[src/rtl/fixed_point_pkg.sv]
// Shared constants, FSM encoding and helpers for the 16-bit fixed-point word:
// 13-bit signed mantissa in [15:3], 3-bit fraction-bit count in [2:0].
package fixed_point_pkg;

    localparam int WORD_W       = 16;
    localparam int MANT_W       = 13;
    localparam int SCALE_W      = 3;
    localparam int SCALE_MAX    = 7;
    localparam int MANT_POS_MAX = 4095;
    localparam int MANT_NEG_MAG = 4096;
    localparam int DIV_W        = 27;
    localparam int REM_W        = 14;

    // Saturated words: largest positive / most negative mantissa at scale 0
    localparam logic [WORD_W-1:0] WORD_POS_SAT = 16'h7FF8;
    localparam logic [WORD_W-1:0] WORD_NEG_SAT = 16'h8000;

    typedef enum logic [1:0] {
        ST_IDLE   = 2'd0,
        ST_DIVIDE = 2'd1,
        ST_NORM   = 2'd2,
        ST_DONE   = 2'd3
    } div_state_t;

    // Magnitude of a signed mantissa; -4096 maps to 13'h1000 read as unsigned
    function automatic logic [MANT_W-1:0] mant_abs(input logic [MANT_W-1:0] m);
        return m[MANT_W-1] ? (-m) : m;
    endfunction

endpackage

[src/rtl/fixed_point_divider_if.sv]
// Start/busy/done bus of the fixed-point divider.
interface fixed_point_divider_if;
    import fixed_point_pkg::*;

    logic              start;
    logic [WORD_W-1:0] dividend;
    logic [WORD_W-1:0] divisor;
    logic              busy;
    logic              done;
    logic [WORD_W-1:0] quotient;
    logic              overflow;
    logic              div_by_zero;

    modport master (
        output start, dividend, divisor,
        input  busy, done, quotient, overflow, div_by_zero
    );

    modport slave (
        input  start, dividend, divisor,
        output busy, done, quotient, overflow, div_by_zero
    );

endinterface

[src/rtl/fixed_point_normalizer.sv]
// Packs a 27-bit unsigned magnitude (scale 7) plus sign back into the word
// format, dropping fraction bits until the mantissa fits, else saturating.
module fixed_point_normalizer
    import fixed_point_pkg::*;
(
    input  logic [DIV_W-1:0]  q,
    input  logic              sign,
    output logic [WORD_W-1:0] word,
    output logic              overflow
);

    logic [DIV_W-1:0]   limit;
    logic [DIV_W-1:0]   shifted [SCALE_MAX+1];
    logic [SCALE_MAX:0] fits;
    logic [MANT_W-1:0]  mag;
    logic [MANT_W-1:0]  mant;
    logic [SCALE_W-1:0] k;

    // Negative results may reach -4096, positive ones only +4095
    assign limit = sign ? DIV_W'(MANT_NEG_MAG) : DIV_W'(MANT_POS_MAX);

    generate
        for (genvar gi = 0; gi <= SCALE_MAX; gi++) begin : g_shift
            assign shifted[gi] = q >> gi;
            assign fits[gi]    = (shifted[gi] <= limit);
        end
    endgenerate

    // Smallest right shift that fits keeps the most fraction bits
    always_comb begin
        mag = '0;
        k   = '0;
        for (int i = SCALE_MAX; i >= 0; i--) begin
            if (fits[i]) begin
                k   = SCALE_W'(i);
                mag = shifted[i][MANT_W-1:0];
            end
        end
        overflow = ~|fits;
        mant     = sign ? (-mag) : mag;
        if (overflow) begin
            word = sign ? WORD_NEG_SAT : WORD_POS_SAT;
        end else begin
            word = {mant, SCALE_W'(SCALE_MAX) - k};
        end
    end

endmodule

[src/rtl/fixed_point_divider.sv]
// Fixed-latency restoring divider for the fixed-point word: 27 quotient bits,
// one per cycle, then a normalise cycle and a one-cycle done pulse.
module fixed_point_divider
    import fixed_point_pkg::*;
(
    input  logic                  clk,
    input  logic                  rst,
    fixed_point_divider_if.slave  bus
);

    div_state_t         state_reg;
    logic [4:0]         count_reg;
    logic [DIV_W-1:0]   work_reg;
    logic [REM_W-1:0]   rem_reg;
    logic [MANT_W-1:0]  mag_b_reg;
    logic               sign_reg;
    logic               a_neg_reg;
    logic               b_zero_reg;
    logic               busy_reg;
    logic               done_reg;
    logic [WORD_W-1:0]  quotient_reg;
    logic               overflow_reg;
    logic               div_by_zero_reg;

    logic [MANT_W-1:0]  na, nb;
    logic [SCALE_W-1:0] sa, sb;
    logic [3:0]         shift_e;
    logic [DIV_W-1:0]   work_init;
    logic               accept;
    logic [REM_W:0]     trial;
    logic [REM_W:0]     diff;
    logic               rem_ge;
    logic [WORD_W-1:0]  norm_word;
    logic               norm_ovf;

    assign na = bus.dividend[WORD_W-1:SCALE_W];
    assign sa = bus.dividend[SCALE_W-1:0];
    assign nb = bus.divisor[WORD_W-1:SCALE_W];
    assign sb = bus.divisor[SCALE_W-1:0];

    // Pre-shift so the raw quotient comes out at scale 7 (e spans 0..14)
    assign shift_e   = 4'(SCALE_MAX) + {1'b0, sb} - {1'b0, sa};
    assign work_init = DIV_W'(mant_abs(na)) << shift_e;
    assign accept    = bus.start && ((state_reg == ST_IDLE) || (state_reg == ST_DONE));

    // Restoring step: dividend MSB shifts into the remainder each cycle
    assign trial  = {rem_reg, work_reg[DIV_W-1]};
    assign diff   = trial - {{(REM_W+1-MANT_W){1'b0}}, mag_b_reg};
    assign rem_ge = ~diff[REM_W];

    fixed_point_normalizer u_norm (
        .q        (work_reg),
        .sign     (sign_reg),
        .word     (norm_word),
        .overflow (norm_ovf)
    );

    always_ff @(posedge clk) begin
        if (rst) begin
            state_reg       <= ST_IDLE;
            count_reg       <= '0;
            work_reg        <= '0;
            rem_reg         <= '0;
            mag_b_reg       <= '0;
            sign_reg        <= 1'b0;
            a_neg_reg       <= 1'b0;
            b_zero_reg      <= 1'b0;
            busy_reg        <= 1'b0;
            done_reg        <= 1'b0;
            quotient_reg    <= '0;
            overflow_reg    <= 1'b0;
            div_by_zero_reg <= 1'b0;
        end else begin
            done_reg <= 1'b0;
            if (accept) begin
                work_reg   <= work_init;
                rem_reg    <= '0;
                mag_b_reg  <= mant_abs(nb);
                sign_reg   <= na[MANT_W-1] ^ nb[MANT_W-1];
                a_neg_reg  <= na[MANT_W-1];
                b_zero_reg <= (nb == '0);
                count_reg  <= '0;
                busy_reg   <= 1'b1;
                state_reg  <= ST_DIVIDE;
            end else begin
                case (state_reg)
                    ST_DIVIDE: begin
                        rem_reg   <= rem_ge ? diff[REM_W-1:0] : trial[REM_W-1:0];
                        work_reg  <= {work_reg[DIV_W-2:0], rem_ge};
                        count_reg <= count_reg + 5'd1;
                        if (count_reg == 5'(DIV_W - 1)) begin
                            state_reg <= ST_NORM;
                        end
                    end
                    ST_NORM: begin
                        // A zero divisor still ran the full loop; its result is forced here
                        if (b_zero_reg) begin
                            quotient_reg    <= a_neg_reg ? WORD_NEG_SAT : WORD_POS_SAT;
                            overflow_reg    <= 1'b0;
                            div_by_zero_reg <= 1'b1;
                        end else begin
                            quotient_reg    <= norm_word;
                            overflow_reg    <= norm_ovf;
                            div_by_zero_reg <= 1'b0;
                        end
                        done_reg  <= 1'b1;
                        busy_reg  <= 1'b0;
                        state_reg <= ST_DONE;
                    end
                    ST_DONE: begin
                        state_reg <= ST_IDLE;
                    end
                    default: begin
                        state_reg <= ST_IDLE;
                    end
                endcase
            end
        end
    end

    assign bus.busy        = busy_reg;
    assign bus.done        = done_reg;
    assign bus.quotient    = quotient_reg;
    assign bus.overflow    = overflow_reg;
    assign bus.div_by_zero = div_by_zero_reg;

endmodule

[src/flat_wrapper.sv]
// flat-port wrapper written by rule: the top's interface ports become plain ports
module fixed_point_divider_flat import fixed_point_pkg::*;
  (clk, rst, bus_start, bus_dividend, bus_divisor, bus_busy, bus_done, bus_quotient, bus_overflow, bus_div_by_zero);
  fixed_point_divider_if bus_i ();
  input  logic clk;
  input  logic rst;
  input wire logic [$bits(bus_i.start)-1:0] bus_start;
  input wire logic [$bits(bus_i.dividend)-1:0] bus_dividend;
  input wire logic [$bits(bus_i.divisor)-1:0] bus_divisor;
  output wire logic [$bits(bus_i.busy)-1:0] bus_busy;
  output wire logic [$bits(bus_i.done)-1:0] bus_done;
  output wire logic [$bits(bus_i.quotient)-1:0] bus_quotient;
  output wire logic [$bits(bus_i.overflow)-1:0] bus_overflow;
  output wire logic [$bits(bus_i.div_by_zero)-1:0] bus_div_by_zero;
  assign bus_i.start = bus_start;
  assign bus_i.dividend = bus_dividend;
  assign bus_i.divisor = bus_divisor;
  assign bus_busy = bus_i.busy;
  assign bus_done = bus_i.done;
  assign bus_quotient = bus_i.quotient;
  assign bus_overflow = bus_i.overflow;
  assign bus_div_by_zero = bus_i.div_by_zero;
  fixed_point_divider u_core (.clk(clk), .rst(rst), .bus(bus_i));
endmodule
[config.mk]
export PLATFORM = ihp-sg13g2
export DESIGN_NAME = fixed_point_divider_flat
export DESIGN_NICKNAME = d
export VERILOG_FILES = /design/src/rtl/fixed_point_pkg.sv /design/src/rtl/fixed_point_divider_if.sv /design/src/rtl/fixed_point_normalizer.sv /design/src/rtl/fixed_point_divider.sv /design/src/flat_wrapper.sv
export SDC_FILE = /design/constraint.sdc
export NUM_CORES = 1
export LEC_CHECK = 0
export ABC_AREA = 1
export ABC_CLOCK_PERIOD_IN_PS = 2800
export BUFFER_PORTS_ARGS = -buffer_cell sg13g2_buf_2
export CAP_MARGIN = 20
export CORE_ASPECT_RATIO = 0.6
export CORE_MARGIN = 17
export CORE_UTILIZATION = 36
export DETAILED_ROUTE_END_ITERATION = 10
export REMOVE_ABC_BUFFERS = 1
export SYNTH_ARGS = -nofsm -noshare
export SYNTH_HDL_FRONTEND = slang
export SYNTH_SLANG_ARGS = --single-unit
[constraint.sdc]
create_clock -name clk -period 2.8 [get_ports clk]
set_input_delay 0.14 -clock clk [delete_from_list [all_inputs] [get_ports clk]]
set_output_delay 0.14 -clock clk [all_outputs]
set_load 0.02 [all_outputs]
[ihp-sg13g2_excerpts/config.mk]
# Excerpt of ihp-sg13g2/config.mk
# A value set with ?= is a default, which the design's own settings replace.
export DONT_USE_CELLS += \
sg13g2_lgcp_1 \
sg13g2_sighold \
sg13g2_slgcp_1 \
sg13g2_dfrbp_2
export IO_PLACER_V ?= Metal2
export IO_PLACER_H ?= Metal3
export MIN_ROUTING_LAYER    ?= Metal2
export MAX_ROUTING_LAYER    ?= Metal5
[ihp-sg13g2_excerpts/tech.lef]
# Excerpt of ihp-sg13g2/lef/sg13g2_tech.lef
LAYER Metal2
  TYPE ROUTING ;
  DIRECTION VERTICAL ;
  PITCH 0.48 ;
  WIDTH 0.20 ;
END Metal2
LAYER Metal3
  TYPE ROUTING ;
  DIRECTION HORIZONTAL ;
  PITCH 0.42 ;
  WIDTH 0.20 ;
END Metal3
LAYER Metal4
  TYPE ROUTING ;
  DIRECTION VERTICAL ;
  PITCH 0.48 ;
  WIDTH 0.20 ;
END Metal4
LAYER Metal5
  TYPE ROUTING ;
  DIRECTION HORIZONTAL ;
  PITCH 0.42 ;
  WIDTH 0.20 ;
END Metal5
# Excerpt of ihp-sg13g2/lef/sg13g2_stdcell.lef
SITE CoreSite
  CLASS CORE ;
  SIZE 0.48 BY 3.78 ;
END CoreSite
[ihp-sg13g2_excerpts/setRC.tcl]
# Excerpt of ihp-sg13g2/setRC.tcl
# kohm/um and pF/um, for estimates until the routed wires are extracted.
set_layer_rc -layer Metal2 -resistance 2.53519E-03 -capacitance 1.69121E-04
set_layer_rc -layer Metal3 -resistance 1.54329E-03 -capacitance 1.82832E-04
set_layer_rc -layer Metal4 -resistance 6.31424E-04 -capacitance 1.66454E-04
set_layer_rc -layer Metal5 -resistance 6.84051E-04 -capacitance 8.57431E-05
set_wire_rc -signal -resistance 2.07259E-03 -capacitance 1.73072E-04
set_wire_rc -clock -resistance 2.48603E-03 -capacitance 1.44812E-04
[ihp-sg13g2_excerpts/cells.lib]
/* Excerpt of the cell library that the flow read, with its values unchanged. Cells: for some kinds
   of gate, the type with the most total area after synthesis of run 1. It also covers part of the
   worst setup path after synthesis of run 1. Delay tables are given for some arcs of that path, cut
   to the rows and columns near its slews and loads. Further tables are examples, with their first
   few index points only. Everything else is left out. */
/* ihp-sg13g2/lib/sg13g2_stdcell_typ_1p20V_25C.lib */
library (sg13g2_stdcell_typ_1p20V_25C) {
  delay_model : table_lookup;
  capacitive_load_unit (1,pf);
  leakage_power_unit : "1pW";
  time_unit : "1ns";
  voltage_unit : "1V";
  input_threshold_pct_fall : 50;
  input_threshold_pct_rise : 50;
  nom_temperature : 25;
  nom_voltage : 1.2;
  output_threshold_pct_fall : 50;
  output_threshold_pct_rise : 50;
  slew_lower_threshold_pct_fall : 20;
  slew_lower_threshold_pct_rise : 20;
  slew_upper_threshold_pct_fall : 80;
  slew_upper_threshold_pct_rise : 80;
  operating_conditions (sg13g2_stdcell_typ_1p20V_25C) {
    process : 1;
    temperature : 25;
    voltage : 1.2;
  }
  power_lut_template (POWER_7x7ds1) {
    variable_1 : input_transition_time;
    variable_2 : total_output_net_capacitance;
  }
  lu_table_template (TIMING_DELAY_7x7ds1) {
    variable_1 : input_net_transition;
    variable_2 : total_output_net_capacitance;
  }
  power_lut_template (passive_POWER_7x1ds1) {
    variable_1 : input_transition_time;
  }
  cell (sg13g2_a21oi_1) {
    area : 9.072;
    cell_leakage_power : 114.477;
    pin (Y) {
      direction : "output";
      function : "!((A1*A2)+B1)";
    }
    pin (A1) {
      direction : "input";
      capacitance : 0.00301392;
    }
    pin (A2) {
      direction : "input";
      capacitance : 0.00304949;
    }
    pin (B1) {
      direction : "input";
      capacitance : 0.00287829;
    }
  }
  cell (sg13g2_a21oi_2) {
    area : 14.5152;
    pin (Y) {
      direction : "output";
      function : "!((A1*A2)+B1)";
      timing () {
        related_pin : "A1";
        timing_sense : negative_unate;
        timing_type : combinational;
        cell_rise (TIMING_DELAY_7x7ds1) {
          index_1 ("0.0186, 0.0966");
          index_2 ("0.001, 0.0468");
          values ( \
            "0.0426892, 0.17852", \
            "0.0672979, 0.210893" \
          );
        }
      }
    }
    pin (A1) {
      direction : "input";
      capacitance : 0.00581304;
    }
    pin (A2) {
      direction : "input";
      capacitance : 0.00608028;
    }
    pin (B1) {
      direction : "input";
      capacitance : 0.00564011;
    }
  }
  cell (sg13g2_buf_16) {
    area : 45.36;
    pin (X) {
      direction : "output";
      function : "A";
      timing () {
        related_pin : "A";
        timing_sense : positive_unate;
        timing_type : combinational;
        cell_rise (TIMING_DELAY_7x7ds1) {
          index_1 ("0.0186, 0.0966, 0.174");
          index_2 ("0.001, 0.3744");
          values ( \
            "0.0559696, 0.129942", \
            "0.09361, 0.168776", \
            "0.118026, 0.195208" \
          );
        }
      }
    }
    pin (A) {
      direction : "input";
      capacitance : 0.0170499;
    }
  }
  cell (sg13g2_dfrbpq_1) {
    area : 48.9888;
    cell_leakage_power : 510.516;
    pin (Q) {
      direction : "output";
      function : "IQ";
      timing () {
        related_pin : "CLK";
        timing_sense : non_unate;
        timing_type : rising_edge;
        cell_rise (TIMING_DELAY_7x7ds1) {
          index_1 ("0.0186, 0.0966, 0.174");
          index_2 ("0.0234, 0.039, 0.0648");
          values ( \
            "0.221556, 0.264872, 0.336742", \
            "0.259702, 0.303134, 0.374646", \
            "0.28525, 0.328671, 0.400172" \
          );
        }
      }
    }
    pin (CLK) {
      direction : "input";
      capacitance : 0.00276968;
      internal_power () {
        rise_power (passive_POWER_7x1ds1) {
          index_1 ("0.0186, 0.0966, 0.174");
          values ( \
            "0.0110468, 0.0106605, 0.0106869" \
          );
        }
      }
    }
    pin (D) {
      direction : "input";
      capacitance : 0.00141962;
    }
    pin (RESET_B) {
      direction : "input";
      capacitance : 0.00508666;
    }
    ff (IQ,IQN) {
      clear : "RESET_B'";
      clocked_on : "CLK";
      next_state : "D";
    }
  }
  cell (sg13g2_nand2_1) {
    area : 7.2576;
    cell_leakage_power : 81.2456;
    pin (Y) {
      direction : "output";
      function : "!(A*B)";
      internal_power () {
        related_pin : "B";
        rise_power (POWER_7x7ds1) {
          index_1 ("0.0186, 0.0966, 0.174");
          index_2 ("0.001, 0.0234");
          values ( \
            "0.00191815, 0.00206323", \
            "0.00176814, 0.00192937", \
            "0.00188254, 0.00186873" \
          );
        }
      }
    }
    pin (A) {
      direction : "input";
      capacitance : 0.00288593;
    }
    pin (B) {
      direction : "input";
      capacitance : 0.00297812;
    }
  }
  cell (sg13g2_nand4_1) {
    area : 10.8864;
    pin (Y) {
      direction : "output";
      function : "!(A*B*C*D)";
      timing () {
        related_pin : "A";
        timing_sense : negative_unate;
        timing_type : combinational;
        cell_fall (TIMING_DELAY_7x7ds1) {
          index_1 ("0.0966, 0.174");
          index_2 ("0.001, 0.0234, 0.039");
          values ( \
            "0.0832838, 0.269501, 0.392465", \
            "0.101703, 0.302745, 0.426483" \
          );
        }
      }
    }
    pin (A) {
      direction : "input";
      capacitance : 0.00287103;
    }
    pin (B) {
      direction : "input";
      capacitance : 0.00301034;
    }
    pin (C) {
      direction : "input";
      capacitance : 0.00302907;
    }
    pin (D) {
      direction : "input";
      capacitance : 0.00299934;
    }
  }
  cell (sg13g2_nor2_2) {
    area : 10.8864;
    pin (Y) {
      direction : "output";
      function : "!(A+B)";
      timing () {
        related_pin : "B";
        timing_sense : negative_unate;
        timing_type : combinational;
        cell_rise (TIMING_DELAY_7x7ds1) {
          index_1 ("0.0186, 0.0966");
          index_2 ("0.001, 0.0234, 0.039");
          values ( \
            "0.0310609, 0.0993172, 0.144975", \
            "0.0515849, 0.133242, 0.179925" \
          );
        }
      }
    }
    pin (A) {
      direction : "input";
      capacitance : 0.00580332;
    }
    pin (B) {
      direction : "input";
      capacitance : 0.00560432;
    }
  }
  cell (sg13g2_o21ai_1) {
    area : 9.072;
    cell_leakage_power : 126.64;
    pin (Y) {
      direction : "output";
      function : "!((A1+A2)*B1)";
    }
    pin (A1) {
      direction : "input";
      capacitance : 0.00337155;
    }
    pin (A2) {
      direction : "input";
      capacitance : 0.0033406;
    }
    pin (B1) {
      direction : "input";
      capacitance : 0.00320963;
    }
  }
}
* Word level (Yosys, flattened, before mapping)
Index checks and enable logic that the tools add are counted.
** Storage, ports and cells
- Bits in registers :: 84
- Input port bits :: 35
- Output and inout port bits :: 20
- Word-level logic and storage cells :: 85
** Operators by class
- Add/sub/neg operators :: 8
- Order comparisons :: 8
- Eq/ne operators :: 6
- Shift operators :: 1
- Mux-type cells :: 35
- Bitwise gates (word level) :: 3
- Reductions and logical operators :: 10
** Operators by type and width (count)
- 2-to-1 mux 13 bit :: 12
- 2-to-1 mux 16 bit :: 4
- 2-to-1 mux 27 bit :: 2
- negation 13 bit :: 3
- less-or-equal comparator 20 x 27 -> 1 bit :: 1
- less-or-equal comparator 21 x 27 -> 1 bit :: 1
- less-or-equal comparator 22 x 27 -> 1 bit :: 1
- less-or-equal comparator 23 x 27 -> 1 bit :: 1
- less-or-equal comparator 24 x 27 -> 1 bit :: 1
- less-or-equal comparator 25 x 27 -> 1 bit :: 1
- less-or-equal comparator 26 x 27 -> 1 bit :: 1
- less-or-equal comparator 27 bit :: 1
- left shift 13 x 4 -> 27 bit :: 1
- 2-to-1 mux 3 bit :: 8
- subtractor 15 x 13 -> 15 bit :: 1
- 2-to-1 mux 14 bit :: 1
- logical NOT 13 bit :: 1
- OR reduction 8 bit :: 1
- 2-to-1 mux 1 bit :: 6
- adder 5 x 1 -> 5 bit, second input constant :: 1
- equality test 5 bit, second input constant :: 1
- adder 3 x 3 -> 4 bit, first input constant :: 1
- equality test 2 bit, second input constant :: 2
- one-hot mux 2 bit (2 select lines) :: 1
- other kinds (15) :: 17

* Longest topological paths before layout
Gate-level depths: netlist of run 1.
- Depth in word-level cells :: 14
- Mapped depth :: 32
- Mapped depth without buffers :: 29

* Cells and area by module
From an unflattened synthesis of run 1, not the netlist that was laid out.
** Second synthesis, totals
- Cells, all modules :: 1194
- Area total of the unflattened synthesis :: 14105.8 um^2
** By module, submodules not included
- fixed_point_divider :: times used 1, cells each 719, area each 9740.8 um^2, seq. area each 4115.1 um^2
- fixed_point_normalizer :: times used 1, cells each 475, area each 4365.0 um^2, seq. area each 0.0 um^2

* Worst setup path after synthesis of run 1
OpenSTA, ideal clock, no wires.
- Path kind :: flip-flop to flip-flop
- Start point :: register u_core.sign_reg
- End point :: register u_core.quotient_reg[14] (netlist: u_core.bus.quotient[14])
- Setup time :: 0.124 ns
- Data arrival time :: 2.324 ns
- Data required time :: 2.676 ns
- Path slack :: 0.352 ns
- Cell stages (with the launch flop) :: 31
- Path buffers :: 3
- Clock period less this slack :: 2.448 ns
- Cell sequence :: dfrbpq_1 > buf_16 > xor2_1 > nand2_2 > nor2_2 > nand2_1 > nand2_1 > nand2_2 > nand2_2 > nand2_2 > nand2_2 > nand2_2 > nand2_2 > nand2_2 > buf_8 > a21oi_1 > nand2_2 > nand2_2 > nand2_2 > nand2_2 > nand2_2 > nand2_1 > nand2_2 > nor3_2 > nand4_1 > buf_4 > nor3_2 > nand3_1 > nand2_1 > nand3_1 > a21oi_2
** On the way
- Cells in the longest elaborated chain, start to end :: 14
- Elaborated cells between the ends (all ways) :: 23
- Those cells by class :: add/sub: 1; order compare: 8; mux: 13; reduce/logical: 1
** Ends and longest elaborated chain
- start: declaration :: line fixed_point_divider.sv:16 : logic sign_reg;
- start signal: assignment :: line fixed_point_divider.sv:79 : sign_reg <= na[MANT_W-1] ^ nb[MANT_W-1];
- 2-to-1 mux 13 bit :: line fixed_point_normalizer.sv:20 : assign limit = sign ? DIV_W'(MANT_NEG_MAG) : DIV_W'(MANT_POS_MAX);
- less-or-equal comparator 20 x 27 -> 1 bit :: line fixed_point_normalizer.sv:25 : assign fits[gi] = (shifted[gi] <= limit);
- 2-to-1 mux 13 bit (8 in series) :: line fixed_point_normalizer.sv:34 : if (fits[i]) begin
- negation 13 bit :: line fixed_point_normalizer.sv:40 : mant = sign ? (-mag) : mag;
- 2-to-1 mux 13 bit :: line fixed_point_normalizer.sv:40
- 2-to-1 mux 16 bit * :: line fixed_point_normalizer.sv:41 : if (overflow) begin
- 2-to-1 mux 16 bit * :: line fixed_point_divider.sv:97 : if (b_zero_reg) begin
- end signal: assignment :: line fixed_point_divider.sv:98 : quotient_reg <= a_neg_reg ? WORD_NEG_SAT : WORD_POS_SAT;
- end signal: assignment :: line fixed_point_divider.sv:102 : quotient_reg <= norm_word;
- end: declaration :: line fixed_point_divider.sv:21 : logic [WORD_W-1:0] quotient_reg;
Mark *: on every way between the ends. The rest lies on a longest branch, timed or not.
A chain may end at the register's enable or synchronous reset.

* Worst setup path after layout of run 1
Ends and elaborated chain as after synthesis.

* Use of the excerpt's cells after synthesis of run 1
** Instances and area
- dfrbpq_1 :: count 84, area of all instances 4115.1 um^2
- nand2_1 :: count 201, area of all instances 1458.8 um^2
- a21oi_1 :: count 154, area of all instances 1397.1 um^2
- o21ai_1 :: count 130, area of all instances 1179.4 um^2
- nor2_2 :: count 11, area of all instances 119.8 um^2
- nand4_1 :: count 9, area of all instances 98.0 um^2
- buf_16 :: count 2, area of all instances 90.7 um^2
- a21oi_2 :: count 5, area of all instances 72.6 um^2
- types not in the excerpt (29) :: count 579, area of all instances 5473.4 um^2
- all cells :: count 1175, area of all instances 14004.7 um^2

* Cell delays on the worst setup path before layout of run 1
OpenSTA, ideal clock, no wires.
** Launch
- Path kind :: flip-flop to flip-flop
- Launch clock arrival :: 0.0000 ns
** Arc by arc
- dfrbpq_1 :: arc CLK -> Q, transitions rise -> rise, input slew 0.0000 ns, output load 0.0347 pF, arc delay 0.2437 ns
- buf_16 :: arc A -> X, transitions rise -> rise, input slew 0.1483 ns, output load 0.0523 pF, arc delay 0.1204 ns
- xor2_1 :: arc B -> X, transitions rise -> rise, input slew 0.0328 ns, output load 0.0116 pF, arc delay 0.1418 ns
- nand2_2 :: arc B -> Y, transitions rise -> fall, input slew 0.1249 ns, output load 0.0173 pF, arc delay 0.1048 ns
- nor2_2 :: arc B -> Y, transitions fall -> rise, input slew 0.0788 ns, output load 0.0093 pF, arc delay 0.0760 ns
- nand2_1 :: arc B -> Y, transitions rise -> fall, input slew 0.0658 ns, output load 0.0028 pF, arc delay 0.0583 ns
- nand2_1 :: arc A -> Y, transitions fall -> rise, input slew 0.0339 ns, output load 0.0057 pF, arc delay 0.0411 ns
- nand2_2 :: arc A -> Y, transitions rise -> fall, input slew 0.0405 ns, output load 0.0055 pF, arc delay 0.0441 ns
- nand2_2 :: arc A -> Y, transitions fall -> rise, input slew 0.0334 ns, output load 0.0057 pF, arc delay 0.0312 ns
- nand2_2 :: arc A -> Y, transitions rise -> fall, input slew 0.0279 ns, output load 0.0055 pF, arc delay 0.0404 ns
- nand2_2 :: arc A -> Y, transitions fall -> rise, input slew 0.0381 ns, output load 0.0057 pF, arc delay 0.0325 ns
- nand2_2 :: arc A -> Y, transitions rise -> fall, input slew 0.0336 ns, output load 0.0055 pF, arc delay 0.0421 ns
- [7 not listed]
- nand2_2 :: arc A -> Y, transitions fall -> rise, input slew 0.0351 ns, output load 0.0057 pF, arc delay 0.0317 ns
- nand2_2 :: arc A -> Y, transitions rise -> fall, input slew 0.0318 ns, output load 0.0093 pF, arc delay 0.0501 ns
- nand2_1 :: arc A -> Y, transitions fall -> rise, input slew 0.0422 ns, output load 0.0060 pF, arc delay 0.0447 ns
- nand2_2 :: arc B -> Y, transitions rise -> fall, input slew 0.0414 ns, output load 0.0135 pF, arc delay 0.0687 ns
- nor3_2 :: arc C -> Y, transitions fall -> rise, input slew 0.0554 ns, output load 0.0126 pF, arc delay 0.1104 ns
- nand4_1 :: arc A -> Y, transitions rise -> fall, input slew 0.1184 ns, output load 0.0036 pF, arc delay 0.1101 ns
- buf_4 :: arc A -> X, transitions fall -> fall, input slew 0.0915 ns, output load 0.0164 pF, arc delay 0.1082 ns
- nor3_2 :: arc C -> Y, transitions fall -> rise, input slew 0.0299 ns, output load 0.0184 pF, arc delay 0.1288 ns
- nand3_1 :: arc A -> Y, transitions rise -> fall, input slew 0.1510 ns, output load 0.0060 pF, arc delay 0.1168 ns
- nand2_1 :: arc A -> Y, transitions fall -> rise, input slew 0.0943 ns, output load 0.0029 pF, arc delay 0.0504 ns
- nand3_1 :: arc A -> Y, transitions rise -> fall, input slew 0.0381 ns, output load 0.0059 pF, arc delay 0.0806 ns
- a21oi_2 :: arc A1 -> Y, transitions fall -> rise, input slew 0.0777 ns, output load 0.0014 pF, arc delay 0.0626 ns
** End of the path
- Data arrival time :: 2.3240 ns
- Data required time :: 2.6756 ns
- Path slack :: 0.3516 ns

==> flow_summary.toml, run 1 <==
[grt]
grt_overflow_total = 0
grt_max_degree = 17
grt_pass1_vias = 8568
grt_antenna_before_repair = 0
grt_first_pass_wirelength_um = 54000
grt_usage_pct = 8.52

[synthesis]
synth_most_common_cell = "nand2_1"
synthCells = 1175
synth_commonest_cells = "nand2_1 (201), a21oi_1 (154), o21ai_1 (130), inv_1 (112), nor2_1 (102)"
synth_seq_cells = 84
synth_top_area_share_pct = 29.4
synth_area_per_cell_um2 = 11.9
synth.area.top_cells = "dfrbpq_1 (29%), nand2_1 (10%), a21oi_1 (10%), o21ai_1 (8.4%), nor2_1 (5.3%)"
syn_area_um2 = 14000
yosys_warnings = 1
synth-main-ff-cell = "dfrbpq_1"
ys_seq_area_share_pct = 29.4
synth_cell_types = 37
synth_area_leader_cell = "dfrbpq_1"

[clocking]
htree_num_levels = 4
cts.clk_slew.worst_paths_ns = 0.03
cts_buffers = 17
clkLatencyLatePin_ns = 0.30
cts_tree = "done"
clock_sinks = 84
cts_root_buf = "buf_8"
ctsHoldBuffers = 0
clock_path_buffers = 2

[setup_path]
path_common_cell = "nand2_2"
critical_path.max_stage_delay_ns = 0.25
cp_max_fo = 8
cp_slowest_cell = "dfrbpq_2"
crit_cells = 28
worst-setup-path-type = "flip-flop to flip-flop"
crit_start = "u_core.sign_reg$_SDFFE_PP0P_"
crit_arrival_ns = 3.01
cpLargestDelayFamily = "simple AND/OR/NAND/NOR gates"
cp-start-kind = "flip-flop"
r2r_slack_ns = -0.03
r2r-start = "u_core.sign_reg$_SDFFE_PP0P_"
cp-end-kind = "flip-flop"
rr_worst_depth = 28
path_buf_inv = 4
required_ns = 2.97

[hold_path]
hold_start = "rst"
hold_path_depth = 2
hp-class = "primary input to flip-flop"

[floorplanning]
pin_count = 55
n_tap_cell = 0
die-area_um2 = 53900
core_area_um2 = 37400
fp.dieH_um = 187
num_rows = 39
start_util_pct = 37.4
die_w_um = 289

[finish]
drive_gt1_share_pct = 13.8
multi_input_area_um2 = 8390
final_nets = 1498
instances_no_fill = 1473
regArea_um2 = 4120
fillers = 2454
antenna_cells = 0
largest_register_ffs = 27
area_growth_pct = 20.5

[sta]
setup_viol = 2
hold_violations = 0
fmax_ghz = 0.353
maxSlewViolCount = 0
fin_crit_sh_pct = 101
tightest_slew_ns = 0.328
setup_tns_ns = -0.0347
final.setup.worst_slack_ns = -0.0321
fin_skew_ns = 0.0112
max_slew_margin_pct = 86.9
drv_fanout = 1
hold_slack_ns = 0.0539
period_minus_slack_ns = 2.83
rsz0062_at_grt = "true"

[placed_design]
numPortBuffers = 54
dp_hpwl_um = 28700
dp_cells = 1372
place.gp.congestion = 0.535
place_worst_setup_slack_ns = -0.0913

[outcome]
failed_checks = "fanout limit, setup timing"
outcome = "finished with violations"

[route]
firstDrtPassIters = 5
post_drt_wl_per_cell_um = 24.4
vias_per_cell = 5.82
routed_wl_um = 35900
drc_errors = 0
antenna_left = 0
first_iter_violations = 634
vias = 8577

[power_and_ir_drop]
powerDensity_nw_per_um2 = 374
power_leakage_nw = 1340
totalPowerFinal_mw = 6.31
peakVddDrop_mv = 7.13

[run]
drv_cap = 0
-- layout by cell type (no fill, tap or decap), types with 2 or more instances in the layout --
master	instances
buf_16	16
buf_4	4
nand2_2	49
and2_1	16
a21o_1	6
tiehi	84
xnor2_1	37
dfrbpq_1	80
mux2_1	8
nor4_1	4
buf_2	72
nand3_1	45
nor3_2	5
xor2_1	19
dfrbpq_2	4
nand2_1	188
nand2b_1	25
nand3b_1	4
nor3_1	19
a22oi_1	16
nor2_2	16
inv_2	13
buf_8	11
o21ai_1	130
a221oi_1	25
nand4_1	9
inv_1	122
inv_4	2
a21oi_1	151
nor2b_1	8
a21oi_2	8
nor2_1	97
buf_1	173
-- logic make-up after synthesis --
kind of cell    synth area share [%]
simple gates                    29.1
compound gates                  23.3
buf+inv                         11.4
flops                           29.4
xor+xnor                        5.80
mux                             1.04
other cells                   0.0518
-- per-layer routing --
| metal | up-vias | routed length (µm) | global-route usage, % | part of all wire (%) |
|---|---|---|---|---|
| Metal1 | 4454 | - | - | - |
| Metal2 | 3881 | 14900 | 16.2 | 41 |
| Metal3 | 222 | 19900 | 17.5 | 55 |
| Metal4 | 20 | 933 | 0.00828 | 2.6 |
| Metal5 | - | 261 | 0.120 | 0.73 |
-- power breakdown --
group,internal [mW],switching [mW]
sequential,1.87,0.119
combinational,1.19,1.84
clock,0.867,0.433
total,3.93,2.39
-- layout make-up --
class | count | share of cell area [%]
tie | 84 | 3.61
inverter | 126 | 4.34
clock inverter | 12 | 0.387
multi-input combinational | 891 | 49.7
clock buffer | 17 | 4.44
sequential | 84 | 24.4
timing repair buffer | 259 | 13.1
-- path summary, 6_finish.rpt --
kind / to
worst min register to register: u_core.bus.overflow$_SDFFE_PP0P_
worst max-delay path: u_core.bus.quotient[14]$_SDFFE_PP0P_
worst max register to register: u_core.bus.quotient[14]$_SDFFE_PP0P_
worst min-delay path: u_core.bus.overflow$_SDFFE_PP0P_
-- worst register-to-register path: cells and delay by family (launching register included) --
family | cells | stage delay (ns)
buffers and inverters | 4 | 0.42
xor gates and xnor gates | 1 | 0.17
and+or+nand+nor | 21 | 1.73
AOI/OAI and AO/OA | 2 | 0.15
DFF | 1 | 0.25
-- repair_timing --
action	CTS	global route
pin swaps	3	47
setup buffers	2	71
setup endpoints to repair	4	23
gates resized for setup	3	47
-- per-stage QoR --
step / utilization, % / cell area (µm²)
finish: 45.1 / 16900
detailed placement: 40.9 / 15300
global route: 45.1 / 16900
floorplan: - / 13700
CTS: 43.2 / 16200
global placement: 40.9 / 15300
Power figures use the tool's default switching activity.
==> run 2: changes to the inputs <==
--- a/config.mk
+++ b/config.mk
@@ -6,7 +6,7 @@
 export NUM_CORES = 1
 export LEC_CHECK = 0
 export ABC_AREA = 1
-export ABC_CLOCK_PERIOD_IN_PS = 2800
+export ABC_CLOCK_PERIOD_IN_PS = 3500
 export BUFFER_PORTS_ARGS = -buffer_cell sg13g2_buf_2
 export CAP_MARGIN = 20
 export CORE_ASPECT_RATIO = 0.6
==> constraint.sdc (replaced) <==
create_clock -name clk -period 3.5 [get_ports clk]
set_input_delay 0.175 -clock clk [delete_from_list [all_inputs] [get_ports clk]]
set_output_delay 0.175 -clock clk [all_outputs]
set_load 0.02 [all_outputs]
==> run 2 against run 1 <==
The flow finishes with violations (fanout limit); first-iteration DRC count is 26% lower; register-to-register slack better by 0.38 ns; hold slack better by 0.061 ns; total power is 27% lower; flip-flop and latch count stayed put; sequential power is 20% lower; via count is 6.6% lower; critical path depth is 4 lower.
==> flow_summary.toml, run 2 (synthesized netlist as in run 1, its figures left out) <==
[power_and_ir_drop]
swShare_pct = 38.1
clkPwrFrac_pct = 22.6
powerDensity_nw_per_um2 = 293
pwr-share-comb_pct = 42.8
p_int_mw = 2.84
power_switching_mw = 1.76
peakVddDrop_mv = 14.9
sequentialPowerShare_pct = 34.7
power_leakage_nw = 1410

[finish]
final_cell_mix = "nand2_1 (201), a21oi_1 (154), o21ai_1 (130)"
regArea_um2 = 4120
multi_input_area_um2 = 8290
antenna_cells = 0
final_common_cell = "nand2_1"
final_util_pct = 41.9
fillers = 2441
area_growth_pct = 12.1
largest_register_ffs = 27
drive_gt1_share_pct = 10.6
final_nets = 1380

[floorplanning]
die_w_um = 289
pin_count = 55
fp.dieH_um = 187
n_tap_cell = 0
die-area_um2 = 53900
start_util_pct = 37.4
num_rows = 39
core_area_um2 = 37400

[route]
vias = 8012
antenna_left = 0
vias_per_cell = 5.91
routed_wl_um = 33900
first_iter_violations = 472
firstDrtPassIters = 5
drc_errors = 0
post_drt_wl_per_cell_um = 25.0

[sta]
drv_fanout = 1
fmax_ghz = 0.318
fin_skew_ns = 0.0176
max_slew_margin_pct = 81.7
period_minus_slack_ns = 3.15
setup_tns_ns = 0
fin_crit_sh_pct = 90.0
tightest_slew_ns = 0.458
setup_viol = 0
rsz0062_at_grt = "false"
hold_violations = 0
maxSlewViolCount = 0

[setup_path]
cp_slowest_cell = "dfrbpq_1"
cp_max_fo = 8
path_common_cell = "nand2_1"
path_buf_inv = 4
worst-setup-path-type = "flip-flop to flip-flop"
crit_cells = 24
crit_arrival_ns = 3.33
required_ns = 3.68
critical_path.max_stage_delay_ns = 0.34
cp-start-kind = "flip-flop"
cpLargestDelayFamily = "simple AND/OR/NAND/NOR gates"
rr_worst_depth = 24
cp_cell_sequence = "buf_1 > xnor2_1 > inv_4 > nand2_2 > nor2_1 > nand2_1 > nand2_1 > a21oi_2 > buf_1 > buf_1 > a21oi_1 > nand2_1 > nand2_1 > nand2_1 > nand2_1 > nand2_2 > a21oi_1 > nor3_2 > nand4_1 > nor3_2 > nand3_1 > nand2_1 > nand3_1 > a21oi_2"
cp-end-kind = "flip-flop"

[placed_design]
dp_hpwl_um = 27900
place.gp.congestion = 0.522
numPortBuffers = 54

[clocking]
cts.clk_slew.worst_paths_ns = 0.03
cts_tree = "done"
clkLatencyLatePin_ns = 0.31
post-cts-setup-buffers = 0
cts.repair.resized = 0
clock_sinks = 84
ctsHoldBuffers = 0
cts_buffers = 17
clock_path_buffers = 2
htree_num_levels = 4
cts_root_buf = "buf_8"

[grt]
grt_overflow_total = 0
grt_first_pass_wirelength_um = 53000
grt_usage_pct = 8.42
grt_max_degree = 17
grt_pass1_vias = 8239
grt_antenna_before_repair = 0

[hold_path]
hp-class = "primary input to flip-flop"
hold_path_depth = 2

[outcome]
outcome = "finished with violations"
failed_checks = "fanout limit"

[run]
drv_cap = 0
-- run 2: cell types whose count changed in the layout (fill, tap and decap cells not counted), moves of 3 or more --
cell	delta
a21oi_1	+3
nand2_2	-13
dfrbpq_1	+4
nor2_2	-5
nand2_1	+13
buf_2	-17
dfrbpq_2	-4
buf_8	-9
buf_1	-88
buf_4	-4
nor2_1	+5
a21oi_2	-3
-- run 2: worst reg2reg max path, delay by kind of cell, from the launching register on --
family,cells,stage delay [ns]
AOI/OAI and AO/OA,4,0.46
DFF,1,0.34
and+or+nand+nor,15,1.30
xor gates and xnor gates,1,0.28
buffers and inverters,4,0.66
-- run 2: metal layers --
| layer | global-route usage [%] | routed length, µm |
|---|---|---|
| Metal5 | 0 | 66 |
| Metal4 | 0.0745 | 846 |
| Metal3 | 16.8 | 18800 |
| Metal2 | 16.7 | 14100 |
-- run 2: cell type report --
cell class | count | share of cell area [%]
clock buffers | 17 | 4.77
clock inverters | 12 | 0.416
inverters | 126 | 4.65
multi-input cells | 891 | 52.8
flip-flops and latches | 84 | 26.2
tie cells | 84 | 3.88
repair buffers | 141 | 7.26
-- run 2: power by group through the flow --
stage	combinational (mW)	sequential, mW	clock [mW]
floorplan	1.32	1.61	0
CTS	1.92	1.59	1.05
finish	1.97	1.60	1.04
global placement	1.89	1.60	0
detailed placement	1.91	1.61	0
global route	2.20	1.61	1.09
-- run 2: path summary, 6_finish.rpt --
kind	to	start	slack [ns]
setup / recovery	u_core.bus.quotient[14]$_SDFFE_PP0P_	u_core.sign_reg$_SDFFE_PP0P_	0.35
hold / removal	u_core.bus.quotient[0]$_SDFFE_PP0P_	rst	0.11
setup reg to reg	u_core.bus.quotient[14]$_SDFFE_PP0P_	u_core.sign_reg$_SDFFE_PP0P_	0.35
hold reg to reg	u_core.bus.quotient[0]$_SDFFE_PP0P_	u_core.bus.quotient[0]$_SDFFE_PP0P_	0.30
-- run 2: per-stage QoR --
step                hold slack [ns]  cell area [µm²]  cells  worst slack, ns  power (mW)
floorplan                     0.225            13700   1185            0.368        2.93
global placement              0.295            14900   1325            0.357        3.49
detailed placement            0.297            14900   1325            0.298        3.52
CTS                          0.0898            15700   1354            0.254        4.57
global route                  0.102            15700   1355           0.0772        4.91
finish                        0.115            15700   1355            0.351        4.60
==> run 3: changes to the inputs <==
--- a/config.mk
+++ b/config.mk
@@ -13,7 +13,6 @@
 export CORE_MARGIN = 17
 export CORE_UTILIZATION = 36
 export DETAILED_ROUTE_END_ITERATION = 10
-export REMOVE_ABC_BUFFERS = 1
 export SYNTH_ARGS = -nofsm -noshare
 export SYNTH_HDL_FRONTEND = slang
 export SYNTH_SLANG_ARGS = --single-unit
==> run 3 against run 2 <==
The run still ends with fanout limit unresolved; hold slack lost 0.0020 ns; final area is essentially flat; final cell count is essentially flat; global-route usage shrank 0.23 points; clock skew shrank 0.0089 ns; via count grew 1.3%; die area is the same; clock power is essentially flat; combinational power shrank 3%; first-iteration DRC count shrank 11%; fmax shrank 1.2%; largest cell class unchanged; largest power group unchanged; highest routed layer unchanged.
==> flow_summary.toml, run 3 (synthesized netlist as in run 1, its figures left out) <==
[outcome]
outcome = "finished with violations"
failed_checks = "fanout limit"

[floorplanning]
die_w_um = 289
pin_count = 55
core_area_um2 = 37400
n_tap_cell = 0
fp.dieH_um = 187
start_util_pct = 37.4
num_rows = 39
die-area_um2 = 53900

[route]
vias = 8120
firstDrtPassIters = 5
first_iter_violations = 422
drc_errors = 0
antenna_left = 0
post_drt_wl_per_cell_um = 24.8
wl_metal2_um = 13800
dr_wl_metal3_um = 18000
routed_wl_um = 33600
vias_per_cell = 6.00
wl_metal4_um = 922

[finish]
antenna_cells = 0
final_cell_mix = "nand2_1 (201), a21oi_1 (154), o21ai_1 (130)"
area_growth_pct = 12.0
final_util_pct = 41.9
drive_gt1_share_pct = 10.6
final_nets = 1379
fin_area_um2 = 15700
final_common_cell = "nand2_1"
largest_register_ffs = 27

[clocking]
cts_root_buf = "buf_8"
clock_sinks = 84
htree_num_levels = 4
cts_buffers = 17
ctsHoldBuffers = 0
cts_tree = "done"
cts.clk_slew.worst_paths_ns = 0.03
clock_path_buffers = 2
clkLatencyLatePin_ns = 0.30

[sta]
fin_crit_sh_pct = 91.1
tightest_slew_ns = 0.327
period_minus_slack_ns = 3.19
setup_tns_ns = 0
final.setup.worst_slack_ns = 0.312
fin_skew_ns = 0.00869
rsz0062_at_grt = "false"
drv_fanout = 1
max_slew_margin_pct = 87.0
setup_viol = 0
fmax_ghz = 0.314
maxSlewViolCount = 0
hold_violations = 0

[setup_path]
required_ns = 3.67
cp-start-kind = "flip-flop"
crit_arrival_ns = 3.36
cp_max_fo = 8
cp-end-kind = "flip-flop"
worst-setup-path-type = "flip-flop to flip-flop"

[placed_design]
dp_hpwl_um = 27600
numPortBuffers = 54
place_worst_setup_slack_ns = 0.272
place.gp.congestion = 0.539
dpl_cell_area_um2 = 14900

[grt]
grt_first_pass_wirelength_um = 51900
grt_overflow_total = 0
grt_antenna_before_repair = 0
grt_usage_pct = 8.20
grt_max_degree = 17
grt_pass1_vias = 8245

[power_and_ir_drop]
peakVddDrop_mv = 10.2
totalPowerFinal_mw = 4.57
power_leakage_nw = 1410
powerDensity_nw_per_um2 = 291

[hold_path]
hp-class = "primary input to flip-flop"

[run]
drv_cap = 0
==> run 3: cell count changes in the layout (fill, tap and decap cells not counted) <==
cell	previous run	this run
buf_1	85	83
buf_2	55	56
buf_4	0	1
buf_8	2	1
==> run 3: routing by layer <==
metal / global-route usage (%) / part of all wire (%) / up-vias
Metal5: 0.591 / 2.5 / -
Metal4: 0.182 / 2.7 / 37
Metal3: 16.1 / 54 / 209
Metal2: 15.6 / 41 / 3660
Metal1: - / - / 4214
==> run 3: critical path, cell delays in order, from the launching register on <==
cell and delay [ns]:
dfrbpq_1 0.19, buf_1 0.20, buf_2 0.18, xnor2_1 0.09, inv_2 0.05, nand2_2 0.07
nor2_1 0.15, nand2_1 0.13, nand2_1 0.06, nand3_1 0.11, a21o_1 0.15, and2_1 0.15
buf_1 0.18, a21oi_1 0.12, nand2_2 0.07, nand2_2 0.03, nand2_2 0.06, nand2_1 0.05
nand2_2 0.09, nor3_2 0.14, nand4_1 0.15, buf_4 0.12, nor3_2 0.16, nand3_1 0.15
nand2_1 0.06, nand3_1 0.09, a21oi_2 0.07
==> run 3: worst paths after layout <==
| check | start | endpoint | slack [ns] | cells after the start |
|---|---|---|---|---|
| min | bus_divisor[3] | u_core.mag_b_reg[0]$_SDFFE_PP0P_ | 0.11 | 3 |
| max reg2reg | u_core.sign_reg$_SDFFE_PP0P_ | u_core.bus.quotient[14]$_SDFFE_PP0P_ | 0.31 | 26 |
| min reg2reg | u_core.rem_reg[7]$_SDFFE_PP0P_ | u_core.rem_reg[7]$_SDFFE_PP0P_ | 0.30 | 2 |
| max | u_core.sign_reg$_SDFFE_PP0P_ | u_core.bus.quotient[14]$_SDFFE_PP0P_ | 0.31 | 26 |
==> run 3: layout make-up <==
type	count	area [µm²]
inverter	126	729
tie	84	610
multi-input combinational	891	8290
fill	2434	21700
clock buffer	17	749
timing repair buffer	140	1120
clock inverter	12	65.3
sequential	84	4120
==> run 3: through the flow <==
stage,hold slack [ns],cells
6_report,0.113,1354
5_1_grt,0.101,1354
4_1_cts,0.0861,1353
3_5_place_dp,0.296,1324
3_3_place_gp,0.295,1324
2_1_floorplan,0.266,1258
==> run 3: power by group <==
part | switching (mW) | internal (mW)
Sequential | 0.114 | 1.50
Clock | 0.339 | 0.694
Combinational | 1.27 | 0.655
==> run 3: what timing repair did <==
item	4_1_cts	5_1_grt
resized for setup	0	1
setup buffers	0	1
endpoints found under the setup margin	0	4
